[config.mk]
export PLATFORM = ihp-sg13g2
export DESIGN_NAME = lcd_timing_gen_flat
export DESIGN_NICKNAME = d
export VERILOG_FILES = /design/src/rtl/lcd_timing_pkg.sv /design/src/rtl/lcd_timing_gen_if.sv /design/src/rtl/lcd_timing_gen_sync_delay_line.sv /design/src/rtl/lcd_timing_gen.sv /design/src/flat_wrapper.sv
export SDC_FILE = /design/constraint.sdc
export NUM_CORES = 1
export LEC_CHECK = 0
export BUFFER_PORTS_ARGS = -buffer_cell sg13g2_buf_2
export CAP_MARGIN = 15
export CORE_MARGIN = 25
export CORE_UTILIZATION = 40
export DETAILED_ROUTE_END_ITERATION = 6
export SETUP_SLACK_MARGIN = 0.05
export SYNTH_ARGS = -nofsm -noshare
export SYNTH_HDL_FRONTEND = slang
export SYNTH_SLANG_ARGS = --single-unit
[constraint.sdc]
create_clock -name CLK -period 1.4 [get_ports CLK]
set_input_delay 0.21 -clock CLK [delete_from_list [all_inputs] [get_ports CLK]]
set_output_delay 0.21 -clock CLK [all_outputs]
set_load 0.005 [all_outputs]
[src/rtl/lcd_timing_pkg.sv]
// Shared panel constants for the 480x272 RGB LCD and the types passed between
// the timing generator and its delay line; pixel generators import it too.
package lcd_timing_pkg;

    localparam int unsigned COORD_W     = 11;
    localparam int unsigned FRAME_CNT_W = 16;
    localparam int unsigned MAX_TOTAL   = 2048;

    localparam int unsigned H_ACTIVE_DEF = 480;
    localparam int unsigned H_FP_DEF     = 2;
    localparam int unsigned H_SYNC_DEF   = 41;
    localparam int unsigned H_BP_DEF     = 2;
    localparam int unsigned V_ACTIVE_DEF = 272;
    localparam int unsigned V_FP_DEF     = 2;
    localparam int unsigned V_SYNC_DEF   = 10;
    localparam int unsigned V_BP_DEF     = 2;

    localparam int unsigned H_TOTAL_DEF = H_ACTIVE_DEF + H_FP_DEF + H_SYNC_DEF + H_BP_DEF;
    localparam int unsigned V_TOTAL_DEF = V_ACTIVE_DEF + V_FP_DEF + V_SYNC_DEF + V_BP_DEF;

    localparam int unsigned LCD_WIDTH  = H_ACTIVE_DEF;
    localparam int unsigned LCD_HEIGHT = V_ACTIVE_DEF;

    localparam logic DEN_INACTIVE   = 1'b0;
    localparam logic HSYNC_INACTIVE = 1'b1;
    localparam logic VSYNC_INACTIVE = 1'b1;

    typedef struct packed {
        logic den;
        logic hsync_n;
        logic vsync_n;
    } lcd_ctrl_t;

    localparam lcd_ctrl_t CTRL_INACTIVE = '{den: DEN_INACTIVE, hsync_n: HSYNC_INACTIVE,
                                            vsync_n: VSYNC_INACTIVE};

    // True when lo <= pos < lo+len.
    function automatic logic in_window(logic [31:0] pos, int unsigned lo, int unsigned len);
        return (pos >= lo) && (pos < lo + len);
    endfunction

endpackage

[src/rtl/lcd_timing_gen_if.sv]
// Raster bundle from the timing generator: coordinate/enable stream for pixel
// generators, delayed panel controls, and line/frame pacing strobes.
interface lcd_timing_gen_if;
    import lcd_timing_pkg::*;

    logic                   DEN;
    logic [COORD_W-1:0]     X;
    logic [COORD_W-1:0]     Y;
    logic                   LCD_DEN;
    logic                   LCD_HSYNC;
    logic                   LCD_VSYNC;
    logic                   LINE_START;
    logic                   FRAME_START;
    logic [FRAME_CNT_W-1:0] FRAME_CNT;

    modport master (
        output DEN, X, Y, LCD_DEN, LCD_HSYNC, LCD_VSYNC, LINE_START, FRAME_START, FRAME_CNT
    );

    modport slave (
        input DEN, X, Y, LCD_DEN, LCD_HSYNC, LCD_VSYNC, LINE_START, FRAME_START, FRAME_CNT
    );

endinterface

[src/rtl/lcd_timing_gen_sync_delay_line.sv]
// Fixed-depth shift register; reset loads every stage with INIT so the output
// stays at the init value until real data has propagated. DEPTH=0 is a wire.
module sync_delay_line #(
    parameter int unsigned       WIDTH = 1,
    parameter int unsigned       DEPTH = 1,
    parameter logic [WIDTH-1:0]  INIT  = '0
) (
    input  logic             clk_i,
    input  logic             rst_ni,
    input  logic [WIDTH-1:0] d_i,
    output logic [WIDTH-1:0] q_o
);

    if (DEPTH == 0) begin : g_wire
        logic unused_clk_rst;
        assign unused_clk_rst = clk_i ^ rst_ni;
        assign q_o = d_i;
    end else begin : g_reg
        logic [WIDTH-1:0] stage_q [DEPTH];

        always_ff @(posedge clk_i) begin
            if (!rst_ni) begin
                for (int i = 0; i < DEPTH; i++) stage_q[i] <= INIT;
            end else begin
                stage_q[0] <= d_i;
                for (int i = 1; i < DEPTH; i++) stage_q[i] <= stage_q[i-1];
            end
        end

        assign q_o = stage_q[DEPTH-1];
    end

endmodule

[src/rtl/lcd_timing_gen.sv]
// Raster timing for the RGB LCD: free-running h/v counters, active-area and
// sync decode, panel controls delayed to match registered colour, frame count.
module lcd_timing_gen
    import lcd_timing_pkg::*;
#(
    parameter int unsigned H_ACTIVE   = LCD_WIDTH,
    parameter int unsigned H_FP       = H_FP_DEF,
    parameter int unsigned H_SYNC     = H_SYNC_DEF,
    parameter int unsigned H_BP       = H_BP_DEF,
    parameter int unsigned V_ACTIVE   = LCD_HEIGHT,
    parameter int unsigned V_FP       = V_FP_DEF,
    parameter int unsigned V_SYNC     = V_SYNC_DEF,
    parameter int unsigned V_BP       = V_BP_DEF,
    parameter int unsigned PIPE_DELAY = 1
) (
    input  logic             CLK,
    input  logic             RST_IN,
    lcd_timing_gen_if.master bus
);

    localparam int unsigned H_TOTAL = H_ACTIVE + H_FP + H_SYNC + H_BP;
    localparam int unsigned V_TOTAL = V_ACTIVE + V_FP + V_SYNC + V_BP;
    localparam logic [COORD_W-1:0] H_LAST = COORD_W'(H_TOTAL - 1);
    localparam logic [COORD_W-1:0] V_LAST = COORD_W'(V_TOTAL - 1);

    if (H_TOTAL > MAX_TOTAL || V_TOTAL > MAX_TOTAL) begin : g_bad_geometry
        $error("lcd_timing_gen: H_TOTAL=%0d V_TOTAL=%0d exceed %0d", H_TOTAL, V_TOTAL, MAX_TOTAL);
    end

    logic [COORD_W-1:0]     hcnt_q, hcnt_d;
    logic [COORD_W-1:0]     vcnt_q, vcnt_d;
    logic [FRAME_CNT_W-1:0] frame_cnt_q, frame_cnt_d;
    logic                   h_last, v_last;
    logic [31:0]            h_pos, v_pos;
    logic                   line_start;
    lcd_ctrl_t              ctrl, ctrl_dly;

    always_comb begin
        h_last      = (hcnt_q == H_LAST);
        v_last      = (vcnt_q == V_LAST);
        hcnt_d      = h_last ? '0 : hcnt_q + 1'b1;
        vcnt_d      = vcnt_q;
        frame_cnt_d = frame_cnt_q;
        if (h_last) begin
            vcnt_d = v_last ? '0 : vcnt_q + 1'b1;
            if (v_last) frame_cnt_d = frame_cnt_q + 1'b1;
        end
    end

    always_ff @(posedge CLK) begin
        if (!RST_IN) begin
            hcnt_q      <= '0;
            vcnt_q      <= '0;
            frame_cnt_q <= '0;
        end else begin
            hcnt_q      <= hcnt_d;
            vcnt_q      <= vcnt_d;
            frame_cnt_q <= frame_cnt_d;
        end
    end

    // Gated by RST_IN directly so reset silences DEN and strobes in the same clock.
    always_comb begin
        h_pos      = 32'(hcnt_q);
        v_pos      = 32'(vcnt_q);
        ctrl       = CTRL_INACTIVE;
        line_start = 1'b0;
        if (RST_IN) begin
            ctrl.den     = (h_pos < H_ACTIVE) && (v_pos < V_ACTIVE);
            ctrl.hsync_n = !in_window(h_pos, H_ACTIVE + H_FP, H_SYNC);
            ctrl.vsync_n = !in_window(v_pos, V_ACTIVE + V_FP, V_SYNC);
            line_start   = (hcnt_q == '0);
        end
    end

    sync_delay_line #(
        .WIDTH (3),
        .DEPTH (PIPE_DELAY),
        .INIT  (CTRL_INACTIVE)
    ) u_ctrl_dly (
        .clk_i  (CLK),
        .rst_ni (RST_IN),
        .d_i    (ctrl),
        .q_o    (ctrl_dly)
    );

    assign bus.DEN         = ctrl.den;
    assign bus.X           = hcnt_q;
    assign bus.Y           = vcnt_q;
    assign bus.LINE_START  = line_start;
    assign bus.FRAME_START = line_start && (vcnt_q == '0);
    assign bus.FRAME_CNT   = frame_cnt_q;
    assign bus.LCD_DEN     = ctrl_dly.den;
    assign bus.LCD_HSYNC   = ctrl_dly.hsync_n;
    assign bus.LCD_VSYNC   = ctrl_dly.vsync_n;

endmodule

[src/flat_wrapper.sv]
// flat-port wrapper written by rule: the top's interface ports become plain ports
module lcd_timing_gen_flat import lcd_timing_pkg::*;
#(
    parameter int unsigned H_ACTIVE   = LCD_WIDTH,
    parameter int unsigned H_FP       = H_FP_DEF,
    parameter int unsigned H_SYNC     = H_SYNC_DEF,
    parameter int unsigned H_BP       = H_BP_DEF,
    parameter int unsigned V_ACTIVE   = LCD_HEIGHT,
    parameter int unsigned V_FP       = V_FP_DEF,
    parameter int unsigned V_SYNC     = V_SYNC_DEF,
    parameter int unsigned V_BP       = V_BP_DEF,
    parameter int unsigned PIPE_DELAY = 1
)
  (CLK, RST_IN, bus_DEN, bus_X, bus_Y, bus_LCD_DEN, bus_LCD_HSYNC, bus_LCD_VSYNC, bus_LINE_START, bus_FRAME_START, bus_FRAME_CNT);
  lcd_timing_gen_if bus_i ();
  input  logic CLK;
  input  logic RST_IN;
  output wire logic [$bits(bus_i.DEN)-1:0] bus_DEN;
  output wire logic [$bits(bus_i.X)-1:0] bus_X;
  output wire logic [$bits(bus_i.Y)-1:0] bus_Y;
  output wire logic [$bits(bus_i.LCD_DEN)-1:0] bus_LCD_DEN;
  output wire logic [$bits(bus_i.LCD_HSYNC)-1:0] bus_LCD_HSYNC;
  output wire logic [$bits(bus_i.LCD_VSYNC)-1:0] bus_LCD_VSYNC;
  output wire logic [$bits(bus_i.LINE_START)-1:0] bus_LINE_START;
  output wire logic [$bits(bus_i.FRAME_START)-1:0] bus_FRAME_START;
  output wire logic [$bits(bus_i.FRAME_CNT)-1:0] bus_FRAME_CNT;
  assign bus_DEN = bus_i.DEN;
  assign bus_X = bus_i.X;
  assign bus_Y = bus_i.Y;
  assign bus_LCD_DEN = bus_i.LCD_DEN;
  assign bus_LCD_HSYNC = bus_i.LCD_HSYNC;
  assign bus_LCD_VSYNC = bus_i.LCD_VSYNC;
  assign bus_LINE_START = bus_i.LINE_START;
  assign bus_FRAME_START = bus_i.FRAME_START;
  assign bus_FRAME_CNT = bus_i.FRAME_CNT;
  lcd_timing_gen #(.H_ACTIVE(H_ACTIVE), .H_FP(H_FP), .H_SYNC(H_SYNC), .H_BP(H_BP), .V_ACTIVE(V_ACTIVE), .V_FP(V_FP), .V_SYNC(V_SYNC), .V_BP(V_BP), .PIPE_DELAY(PIPE_DELAY)) u_core (.CLK(CLK), .RST_IN(RST_IN), .bus(bus_i));
endmodule
==> metrics, run 1 <==
CP required approximately 1500 ps; DRC Markers 0; sequential group share of total power 72.6%; area of the multi-input gates about 1900 um^2; syn avg cell area roughly 17 um^2; worst hold endpoint u_core.bus.X[9]$_SDFF_PP0_; Worst Skew roughly 6 ps; relative slew slack between 90% and 100%; H-tree levels 3; Final Hold Viols 0; clock buffer depth 2; run status finished clean; CTS tree built; hold slack 232 ps; DP Wirelength 6180 um; CP Class reg2reg; Die Area ~22000 um^2; Clock Tree Root buf_4; Static Leak 276 nW; grt total ovfl 0; Layout area overhead 29.6%; worst hold stages 3; Final min period roughly 1300 ps; Worst VDD drop 3.49 mV; pwr/cell area around 420 nW/um^2; Clk pin slew, worst setup/hold paths around 50 ps; sequential area share after synthesis between 50% and 60%; FILL cells about 560; HP Class in2reg; Hold Crit Start RST_IN; placed cell count roughly 340; Netlist cell types 29; cts hold-fix bufs 0; input/output buffers 45; tap cells 0; # IOs 46; WL/cell approximately 21 um; R2R depth 8; Pre-Repair DR Iteration Count 4; Mapped Area just under 4000 um^2; Ys Warns 1; commonest non-fill, non-tap cells in the layout buf_2 (53), tiehi (41), dfrbpq_1 (39), buf_1 (33), nor2_1 (30); #FFs+latches synth slightly above 40; post-detailed-routing wire length between 7000 and 8000 um; arrival time at the worst endpoint between 1000 and 1500 ps; layout cell share with drive strength beyond 1 around a fifth; final cell count without fillers roughly 370; Sw Share ~15%; area leader, netlist dfrbpq_1; CP Capture Type flop; CTS buffer count 9; post-route cell area about 5100 um^2; pins over their fanout limit 0; worst-margin pin slew roughly 220 ps; antenna violation net count after detailed routing 0; WL Metal2 ~4500 um; unrepaired setup endpoints after global routing yes; Core ar. around 9300 um^2; part of the cycle the worst path needs a little over nine tenths; top-area cell type share of the netlist area about half; vias in the first global route slightly below 2000; Reg2Reg Setup Slack 70 ps; Metal3 WL post-DR 3340 um; kind of start point of the critical path flop; Psw approximately 0.32 mW; Initial DRC Count 89; largest net degree at the start of global routing 9; Register Area between 2000 and 2500 um^2; clock sink count a little over 40; setup TNS 0 ps; combinational share of power 3.6%; Int Power around 1.9 mW; clock power share a little under a quarter; Area after DPL between 4000 and 5000 um^2; total of max-cap violations 0; Metal4 wire length 39 um; GRT Overall Usage ~5.0%; post-synthesis cell count between 200 and 250; most common cell after layout, fill and taps aside buf_2; fmax ~750 MHz; Nets 369; Starting Density ~42%; Crit Reg-Reg Endpoint u_core.bus.Y[6]$_SDFFE_PN0P_; Finished Core Util 55.0%; GPL Wtd Cong roughly 0.49; Clk Latency, worst-skew pair around 230 ps; Synth area leaders dfrbpq_1 (51%), nor2_1 (5.7%), xnor2_1 (4.8%); antenna diode count 0; antenna violations before repair 0; Max FO, Critical Path 7; Slew Viols, Final 0; Critical R2R Launch u_core.bus.X[1]$_SDFF_PP0_; Die X 150 um; setup violators final 0; row cnt 25; Vert. Die Dim between 100 and 150 um; global-route wire length before repair approximately 12000 um; routed vias 1964; Via density between 5 and 6
[layer usage]
metal   share of wire, %  track usage [%]
Metal3                42             7.61
Metal2                57             12.9
Metal5              0.19                0
Metal4              0.49                0
[cell families after synthesis]
| logic type | share of synthesized area, % |
|---|---|
| other | 0.183 |
| multiplexers | 0.915 |
| flip-flops | 50.6 |
| XOR/XNOR | 7.69 |
| buffers and inverters | 2.70 |
| AND/OR/NAND/NOR | 30.9 |
| AO/OA/AOI/OAI | 6.95 |
[through the flow]
| stage | power [mW] | setup slack, ps |
|---|---|---|
| 2_1_floorplan | 1.64 | 182 |
| 3_3_place_gp | 1.67 | 97.4 |
| 3_5_place_dp | 1.67 | 43.9 |
| 4_1_cts | 2.20 | 20.4 |
| 5_1_grt | 2.25 | -8.39 |
| 6_report | 2.18 | 65.7 |
[flip-flops by register name, summed over array words and instances (netlist names)]
signal,count
u_core.bus.FRAME_CNT,16
u_core.bus.X,11
u_core.bus.Y,11
u_core.u_ctrl_dly.g_reg.stage_q,3
[power by group through the flow]
stage	logic, mW	registers (mW)	clock network [mW]
2_1_floorplan	0.0386	1.61	0
3_3_place_gp	0.0702	1.60	0
3_5_place_dp	0.0711	1.60	0
4_1_cts	0.0753	1.58	0.539
5_1_grt	0.0904	1.58	0.582
6_report	0.0789	1.58	0.518
[critical path: stages, from the launching register on]
cell and delay (ps):
dfrbpq_1 190, nor4_2 190, buf_1 120, nand4_1 170, buf_2 170, buf_2 90, nor3_1 120, xnor2_1 120
nor2_1 50
[final cells by class]
cell class	count	area share, %
Sequential cell	41	39.1
Clock buffer	9	2.54
Timing Repair Buffer	87	14.5
Tie cell	41	5.79
Inverter	10	1.09
Multi-Input combinational cell	177	36.2
Clock inverter	7	0.741
[Yosys cell counts]
| master | count |
|---|---|
| a21o_1 | 1 |
| a21oi_1 | 14 |
| and2_1 | 7 |
| and2_2 | 1 |
| and3_1 | 3 |
| and4_1 | 5 |
| buf_1 | 4 |
| buf_2 | 1 |
| buf_4 | 1 |
| dfrbpq_1 | 41 |
| inv_1 | 10 |
| mux2_1 | 2 |
| nand2_1 | 16 |
| nand2_2 | 1 |
| nand3_1 | 13 |
| nand3b_1 | 3 |
| nand4_1 | 13 |
| nor2_1 | 31 |
| nor2b_1 | 3 |
| nor3_1 | 6 |
| nor3_2 | 2 |
| nor4_1 | 6 |
| nor4_2 | 3 |
| o21ai_1 | 15 |
| or3_1 | 9 |
| or4_2 | 2 |
| tiehi | 1 |
| xnor2_1 | 13 |
| xor2_1 | 8 |
[worst max-delay path by stage]
stage,depth (start not counted),endpoint,from
floorplan,6,u_core.bus.FRAME_CNT[8]$_SDFFE_PN0P_,u_core.bus.X[2]$_SDFF_PP0_
global placement,6,u_core.bus.FRAME_CNT[12]$_SDFFE_PN0P_,u_core.bus.X[7]$_SDFF_PP0_
detailed placement,6,u_core.bus.FRAME_CNT[3]$_SDFFE_PN0P_,u_core.bus.X[7]$_SDFF_PP0_
CTS,7,u_core.bus.Y[10]$_SDFFE_PN0P_,u_core.bus.X[7]$_SDFF_PP0_
global route,7,u_core.bus.Y[10]$_SDFFE_PN0P_,u_core.bus.X[0]$_SDFF_PP0_
finish,8,u_core.bus.Y[6]$_SDFFE_PN0P_,u_core.bus.X[1]$_SDFF_PP0_
[what timing repair did]
action	in CTS	in global routing
pin swaps	4	11
resized for setup	3	14
setup buffers	6	7
endpoints found under the setup margin	5	28
Note: power is estimated with default switching activity, not from simulation.
==> run 2: changes to the inputs <==
Settings changed: CELL_PAD_IN_SITES_DETAIL_PLACEMENT from default to 1, CELL_PAD_IN_SITES_GLOBAL_PLACEMENT from default to 2, CORE_UTILIZATION 40 to 37, PLACE_DENSITY_LB_ADDON from default to 0.1, SLEW_MARGIN from default to 15.
==> metrics, run 2 (synthesis results as in run 1) <==
row cnt 27 (+8.0%); antenna diode count 0 (unchanged); Die X 154 um (+2.6%); Crit Reg-Reg Endpoint u_core.bus.FRAME_CNT[3]$_SDFFE_PN0P_; input/output buffers 45 (unchanged); critical path depth in cells 5 (-3); DP Wirelength 6930 um (+12%); routed vias 1964 (unchanged); GPL Wtd Cong 0.490 (-0.12%); pwr/cell area 427 nW/um^2 (+0.74%); Buf+Inv Stages, Crit Path 1 (-2); Static Leak 319 nW (+16%); sequential group share of total power 71.8% (-0.8 points); H-tree levels 3 (unchanged); critical path's slowest cell dfrbpq_2; pins over their fanout limit 0 (unchanged); Final Hold Viols 0 (unchanged); global-route wire length before repair 14100 um (+14%); fmax 767 MHz (+2.4%); worst setup margin 96.5 ps (+30.8 ps); CP Capture Type output pin; Nets 370 (+0.27%); crit path cell chain nor4_2, nand2_2, nor4_2, and4_1, buf_2; worst setup path endpoint bus_FRAME_START; GRT Overall Usage 5.26% (+0.28 points); Clk Latency, worst-skew pair 230 ps (about the same); worst-margin pin slew 234 ps (+11.9 ps); post-detailed-routing wire length 8910 um (+13%); CP Class reg2out; cell mode on critical path nor4_2; part of the cycle the worst path needs 93.1% (-2.2 points); Int Power 1.86 mW (about the same); CTS buffer count 9 (unchanged); max reg flops 16 (unchanged); most common cell after layout, fill and taps aside buf_2; HP Class in2reg; Die Area 23600 um^2 (+5.4%); combinational share of power 3.7% (about the same); arrival time at the worst endpoint 1090 ps (-350 ps); clock sink count 41 (unchanged); Core ar. 10500 um^2 (+12%); setup TNS 0 ps (unchanged); Layout area overhead 30.1%; vias in the first global route 2191 (+11%); antenna violation net count after detailed routing 0 (unchanged); area of the multi-input gates 1870 um^2 (+0.68%); DRC Markers 0 (unchanged); Critical R2R Launch u_core.bus.X[0]$_SDFF_PP0_; Slew Viols, Final 0 (unchanged); Worst VDD drop 4.15 mV (+19%); Final min period 1300 ps (-30.8 ps); relative slew slack 90.7% (-0.48 points); FILL cells 750 (+33%); Worst Setup SP u_core.bus.X[0]$_SDFF_PP0_; delay-heaviest family, CP simple AND/OR/NAND/NOR gates; total of max-cap violations 0 (unchanged); layout cell share with drive strength beyond 1 22.3% (+1.3 points); R2R depth 7 (-1); CTS tree built; Sw Share 15.5% (+0.89 points); tap cells 0 (unchanged); antenna violations before repair 0 (unchanged); Register Area 2020 um^2 (+0.18%); Initial DRC Count 65 (-27%); Worst Skew 3.89 ps (-2.09 ps); Starting Density 37.8% (-4.6 points); WL/cell 23.9 um (+12%); Worst path max stage delay 190 ps (about the same); largest net degree at the start of global routing 9 (unchanged); Reg2Reg Setup Slack 110 ps (+40 ps); # IOs 46 (unchanged); commonest non-fill, non-tap cells in the layout buf_2 (51), tiehi (41), dfrbpq_1 (37), buf_1 (35), nor2_1 (30); Clk pin slew, worst setup/hold paths 40 ps (about the same); Clock Tree Root buf_4; Max FO, Critical Path 2 (-5); CP required 1190 ps (-320 ps); unrepaired setup endpoints after global routing yes; Pre-Repair DR Iteration Count 4 (unchanged); kind of start point of the critical path flop; Via density 5.27 (-0.27%); clock buffer depth 2 (unchanged); pre-CTS WS 87.0 ps (+43.1 ps); Vert. Die Dim 154 um (+2.6%); Psw 0.343 mW (+7.3%); Finished Core Util 49.2% (-5.8 points); setup violators final 0 (unchanged); grt total ovfl 0 (unchanged); run status finished clean; clock power share 24.5% (+0.7 points)
[run 2: changes by cell type in the layout (fill, tap and decap cells not counted), sizes merged]
| cell | change |
|---|---|
| buf | +1 |
[run 2: cell type report]
type,instances,area share (%)
clock buffer,9,2.53
clock inverter,7,0.739
inverter,10,1.09
multi-input combinational,177,36.3
sequential,41,39.1
tie,41,5.77
timing repair buffer,88,14.5
[run 2: worst min-delay path: stages]
cell     delay, ps
buf_2           70
inv_1           50
nor2_2          50
o21ai_1         40
[run 2: worst min-delay path by stage]
stage	start	cells past startpoint	endpoint
6_report	RST_IN	4	u_core.u_ctrl_dly.g_reg.stage_q[0][1]$_SDFF_PN1_
5_1_grt	RST_IN	4	u_core.u_ctrl_dly.g_reg.stage_q[0][1]$_SDFF_PN1_
4_1_cts	RST_IN	4	u_core.bus.FRAME_CNT[13]$_SDFFE_PN0P_
3_5_place_dp	u_core.bus.FRAME_CNT[15]$_SDFFE_PN0P_	2	u_core.bus.FRAME_CNT[15]$_SDFFE_PN0P_
3_3_place_gp	u_core.bus.FRAME_CNT[15]$_SDFFE_PN0P_	2	u_core.bus.FRAME_CNT[15]$_SDFFE_PN0P_
2_1_floorplan	u_core.bus.FRAME_CNT[15]$_SDFFE_PN0P_	2	u_core.bus.FRAME_CNT[15]$_SDFFE_PN0P_
[run 2: routing by layer]
layer | wire length (um) | vias to the layer above | global-route usage, %
Metal1 | - | 1093 | -
Metal2 | 4860 | 854 | 13.4
Metal3 | 3990 | 17 | 8.25
Metal4 | 61 | 0 | 0
Metal5 | 0 | - | 0
[run 2: power groups by stage]
| stage | Combinational, mW | Sequential (mW) | Clock, mW |
|---|---|---|---|
| 3_3_place_gp | 0.0765 | 1.60 | 0 |
| 3_5_place_dp | 0.0759 | 1.60 | 0 |
| 6_report | 0.0818 | 1.58 | 0.540 |
| 4_1_cts | 0.0803 | 1.58 | 0.570 |
| 2_1_floorplan | 0.0386 | 1.61 | 0 |
| 5_1_grt | 0.0950 | 1.58 | 0.613 |
[run 2: repair_timing]
action                                  CTS  global route
resized for setup                         2            19
endpoints found under the setup margin    2            28
setup buffers                             4             6
hold buffers                              0             0
pin swaps                                 4            10
[run 2: per-stage QoR]
step           hold slack [ps]  cell area [um^2]  cells  total power, mW
2_1_floorplan              298              4260    275             1.64
3_3_place_gp               303              4850    347             1.68
3_5_place_dp               318              4850    347             1.68
4_1_cts                    242              5060    367             2.23
5_1_grt                    273              5160    373             2.29
6_report                   257              5160    373             2.20
==> run 3: changes to the inputs <==
Settings changed: CTS_BUF_LIST from default to sg13g2_buf_8 sg13g2_buf_16.
==> metrics, run 3 (synthesis results as in run 1) <==
setup TNS 0 ps (unchanged); commonest non-fill, non-tap cells in the layout buf_2 (48), buf_1 (42), tiehi (41), dfrbpq_1 (40), nor2_1 (30); Vert. Die Dim 154 um (unchanged); Starting Density 37.8% (unchanged); Clk Latency, worst-skew pair 170 ps (-60 ps); largest net degree at the start of global routing 9 (unchanged); routed vias 1980 (+0.81%); DRC Markers 0 (unchanged); final cell count without fillers 376 (+0.80%); Max FO, Critical Path 4 (+2); DP Wirelength 6930 um (unchanged); layout cell share with drive strength beyond 1 20.2% (-2.0 points); GPL Wtd Cong 0.490 (unchanged); Nets 373 (+0.81%); max reg flops 16 (unchanged); most common cell after layout, fill and taps aside buf_2; post-detailed-routing wire length 8880 um (-0.33%); combinational share of power 3.2% (-0.5 points); # IOs 46 (unchanged); global-route wire length before repair 13900 um (-0.97%); Final Hold Viols 0 (unchanged); clock power share 32.8% (+8.3 points); run status finished clean; input/output buffers 45 (unchanged); tap cells 0 (unchanged); pwr/cell area 472 nW/um^2 (+11%); Worst path max stage delay 200 ps (about the same); CP Capture Type output pin; placed cell count 347 (unchanged); antenna violations before repair 0 (unchanged); antenna diode count 0 (unchanged); antenna violation net count after detailed routing 0 (unchanged); CTS buffer count 9 (unchanged); Clk pin slew, worst setup/hold paths 30 ps (about the same); Initial DRC Count 85 (+31%); row cnt 27 (unchanged); Reg2Reg Setup Slack 120 ps (about the same); Die Area 23600 um^2 (unchanged); Critical R2R Launch u_core.bus.X[7]$_SDFF_PP0_; R2R depth 6 (-1); Final min period 1310 ps (+8.29 ps); sequential group share of total power 63.9% (-7.9 points); total of max-cap violations 0 (unchanged); Static Leak 316 nW (-1.2%); Crit Reg-Reg Endpoint u_core.bus.FRAME_CNT[3]$_SDFFE_PN0P_; Layout area overhead 32.6%; CTS tree built; crit path cell chain nor4_2, nand2_2, nor4_2, and4_1, buf_2; pins over their fanout limit 0 (unchanged); HP Class in2reg; relative slew slack 89.3% (-1.4 points); clock buffer depth 2 (unchanged); kind of start point of the critical path flop; vias in the first global route 2174 (-0.78%); Hold Crit Start RST_IN; CP Class reg2out; unrepaired setup endpoints after global routing yes; Core ar. 10500 um^2 (unchanged); Int Power 2.10 mW (+13%); worst hold stages 4 (unchanged); Worst Skew 2.02 ps (-1.86 ps); Worst VDD drop 5.10 mV (+23%); H-tree levels 3 (unchanged); Sw Share 15.4% (-0.14 points); WL/cell 23.6 um (-1.1%); Via density 5.27 (about the same); GRT Overall Usage 5.22% (-0.042 points); worst-margin pin slew 268 ps (+33.9 ps); grt total ovfl 0 (unchanged); critical path's slowest cell nor4_2; CP required 1190 ps (about the same); arrival time at the worst endpoint 1100 ps (about the same); Die X 154 um (unchanged); Tot Pwr 2.48 mW (+13%); Pre-Repair DR Iteration Count 4 (unchanged); fmax 762 MHz (-0.63%); Clock Tree Root buf_8; Psw 0.383 mW (+12%); setup violators final 0 (unchanged); clock sink count 41 (unchanged); part of the cycle the worst path needs 93.7% (+0.59 points); worst hold endpoint u_core.u_ctrl_dly.g_reg.stage_q[0][1]$_SDFF_PN1_; cell mode on critical path nor4_2; Slew Viols, Final 0 (unchanged); cts hold-fix bufs 0 (unchanged)
run 3: changes by cell type in the layout (fill, tap and decap cells not counted), sizes merged:
cell and change:
buf +3
run 3: worst max-delay path, delay by kind of cell, from the launching register on:
kind | cells | cell delay (ps)
buffers and inverters | 1 | 90
and+or+nand+nor | 4 | 670
DFF | 1 | 190
run 3: how the worst max path moves through the flow:
stage | from | end | slack [ps]
finish | u_core.bus.X[7]$_SDFF_PP0_ | bus_FRAME_START | 90
global route | u_core.bus.X[7]$_SDFF_PP0_ | bus_FRAME_START | 20
CTS | u_core.bus.X[6]$_SDFF_PP0_ | u_core.bus.Y[10]$_SDFFE_PN0P_ | 60
detailed placement | u_core.bus.X[9]$_SDFF_PP0_ | u_core.bus.FRAME_CNT[5]$_SDFFE_PN0P_ | 90
global placement | RST_IN | bus_FRAME_START | 80
floorplan | u_core.bus.X[2]$_SDFF_PP0_ | u_core.bus.FRAME_CNT[8]$_SDFFE_PN0P_ | 180
run 3: power groups by stage:
stage               sequential (mW)  clock [mW]  combinational [mW]
floorplan                      1.61           0              0.0386
global placement               1.60           0              0.0765
detailed placement             1.60           0              0.0759
CTS                            1.59       0.845              0.0770
global route                   1.59       0.889              0.0930
finish                         1.59       0.816              0.0803
run 3: area by class of cell:
| cell class | instances | area (um^2) |
|---|---|---|
| Inverter | 10 | 56.2 |
| Clock buffer | 9 | 212 |
| Tie cell | 41 | 298 |
| Fill cell | 738 | 5220 |
| Sequential cell | 41 | 2010 |
| Multi-Input combinational cell | 177 | 1890 |
| Clock inverter | 7 | 38.1 |
| Timing Repair Buffer | 91 | 755 |
run 3: timing repair:
item,CTS,global route
pin swaps,3,9
gates cloned,0,0
endpoints found under the setup margin,2,23
setup buffers,2,11
endpoints found under the hold margin,0,0
resized for setup,1,12
run 3: metal layers:
metal | wire, um | vias up | track usage (%)
Metal2 | 4810 | 862 | 13.2
Metal3 | 3980 | 20 | 8.24
Metal1 | - | 1098 | -
Metal5 | 0 | - | 0
Metal4 | 89 | 0 | 0
run 3: stage by stage:
stage / area, um^2 / utilization [%] / hold WS, ps / worst slack [ps]
floorplan: 4260 / - / 298 / 182
global placement: 4850 / 46.3 / 303 / 84.3
detailed placement: 4850 / 46.3 / 318 / 87.0
CTS: 5130 / 48.9 / 304 / 61.0
global route: 5260 / 50.2 / 337 / 22.7
finish: 5260 / 50.2 / 314 / 88.2
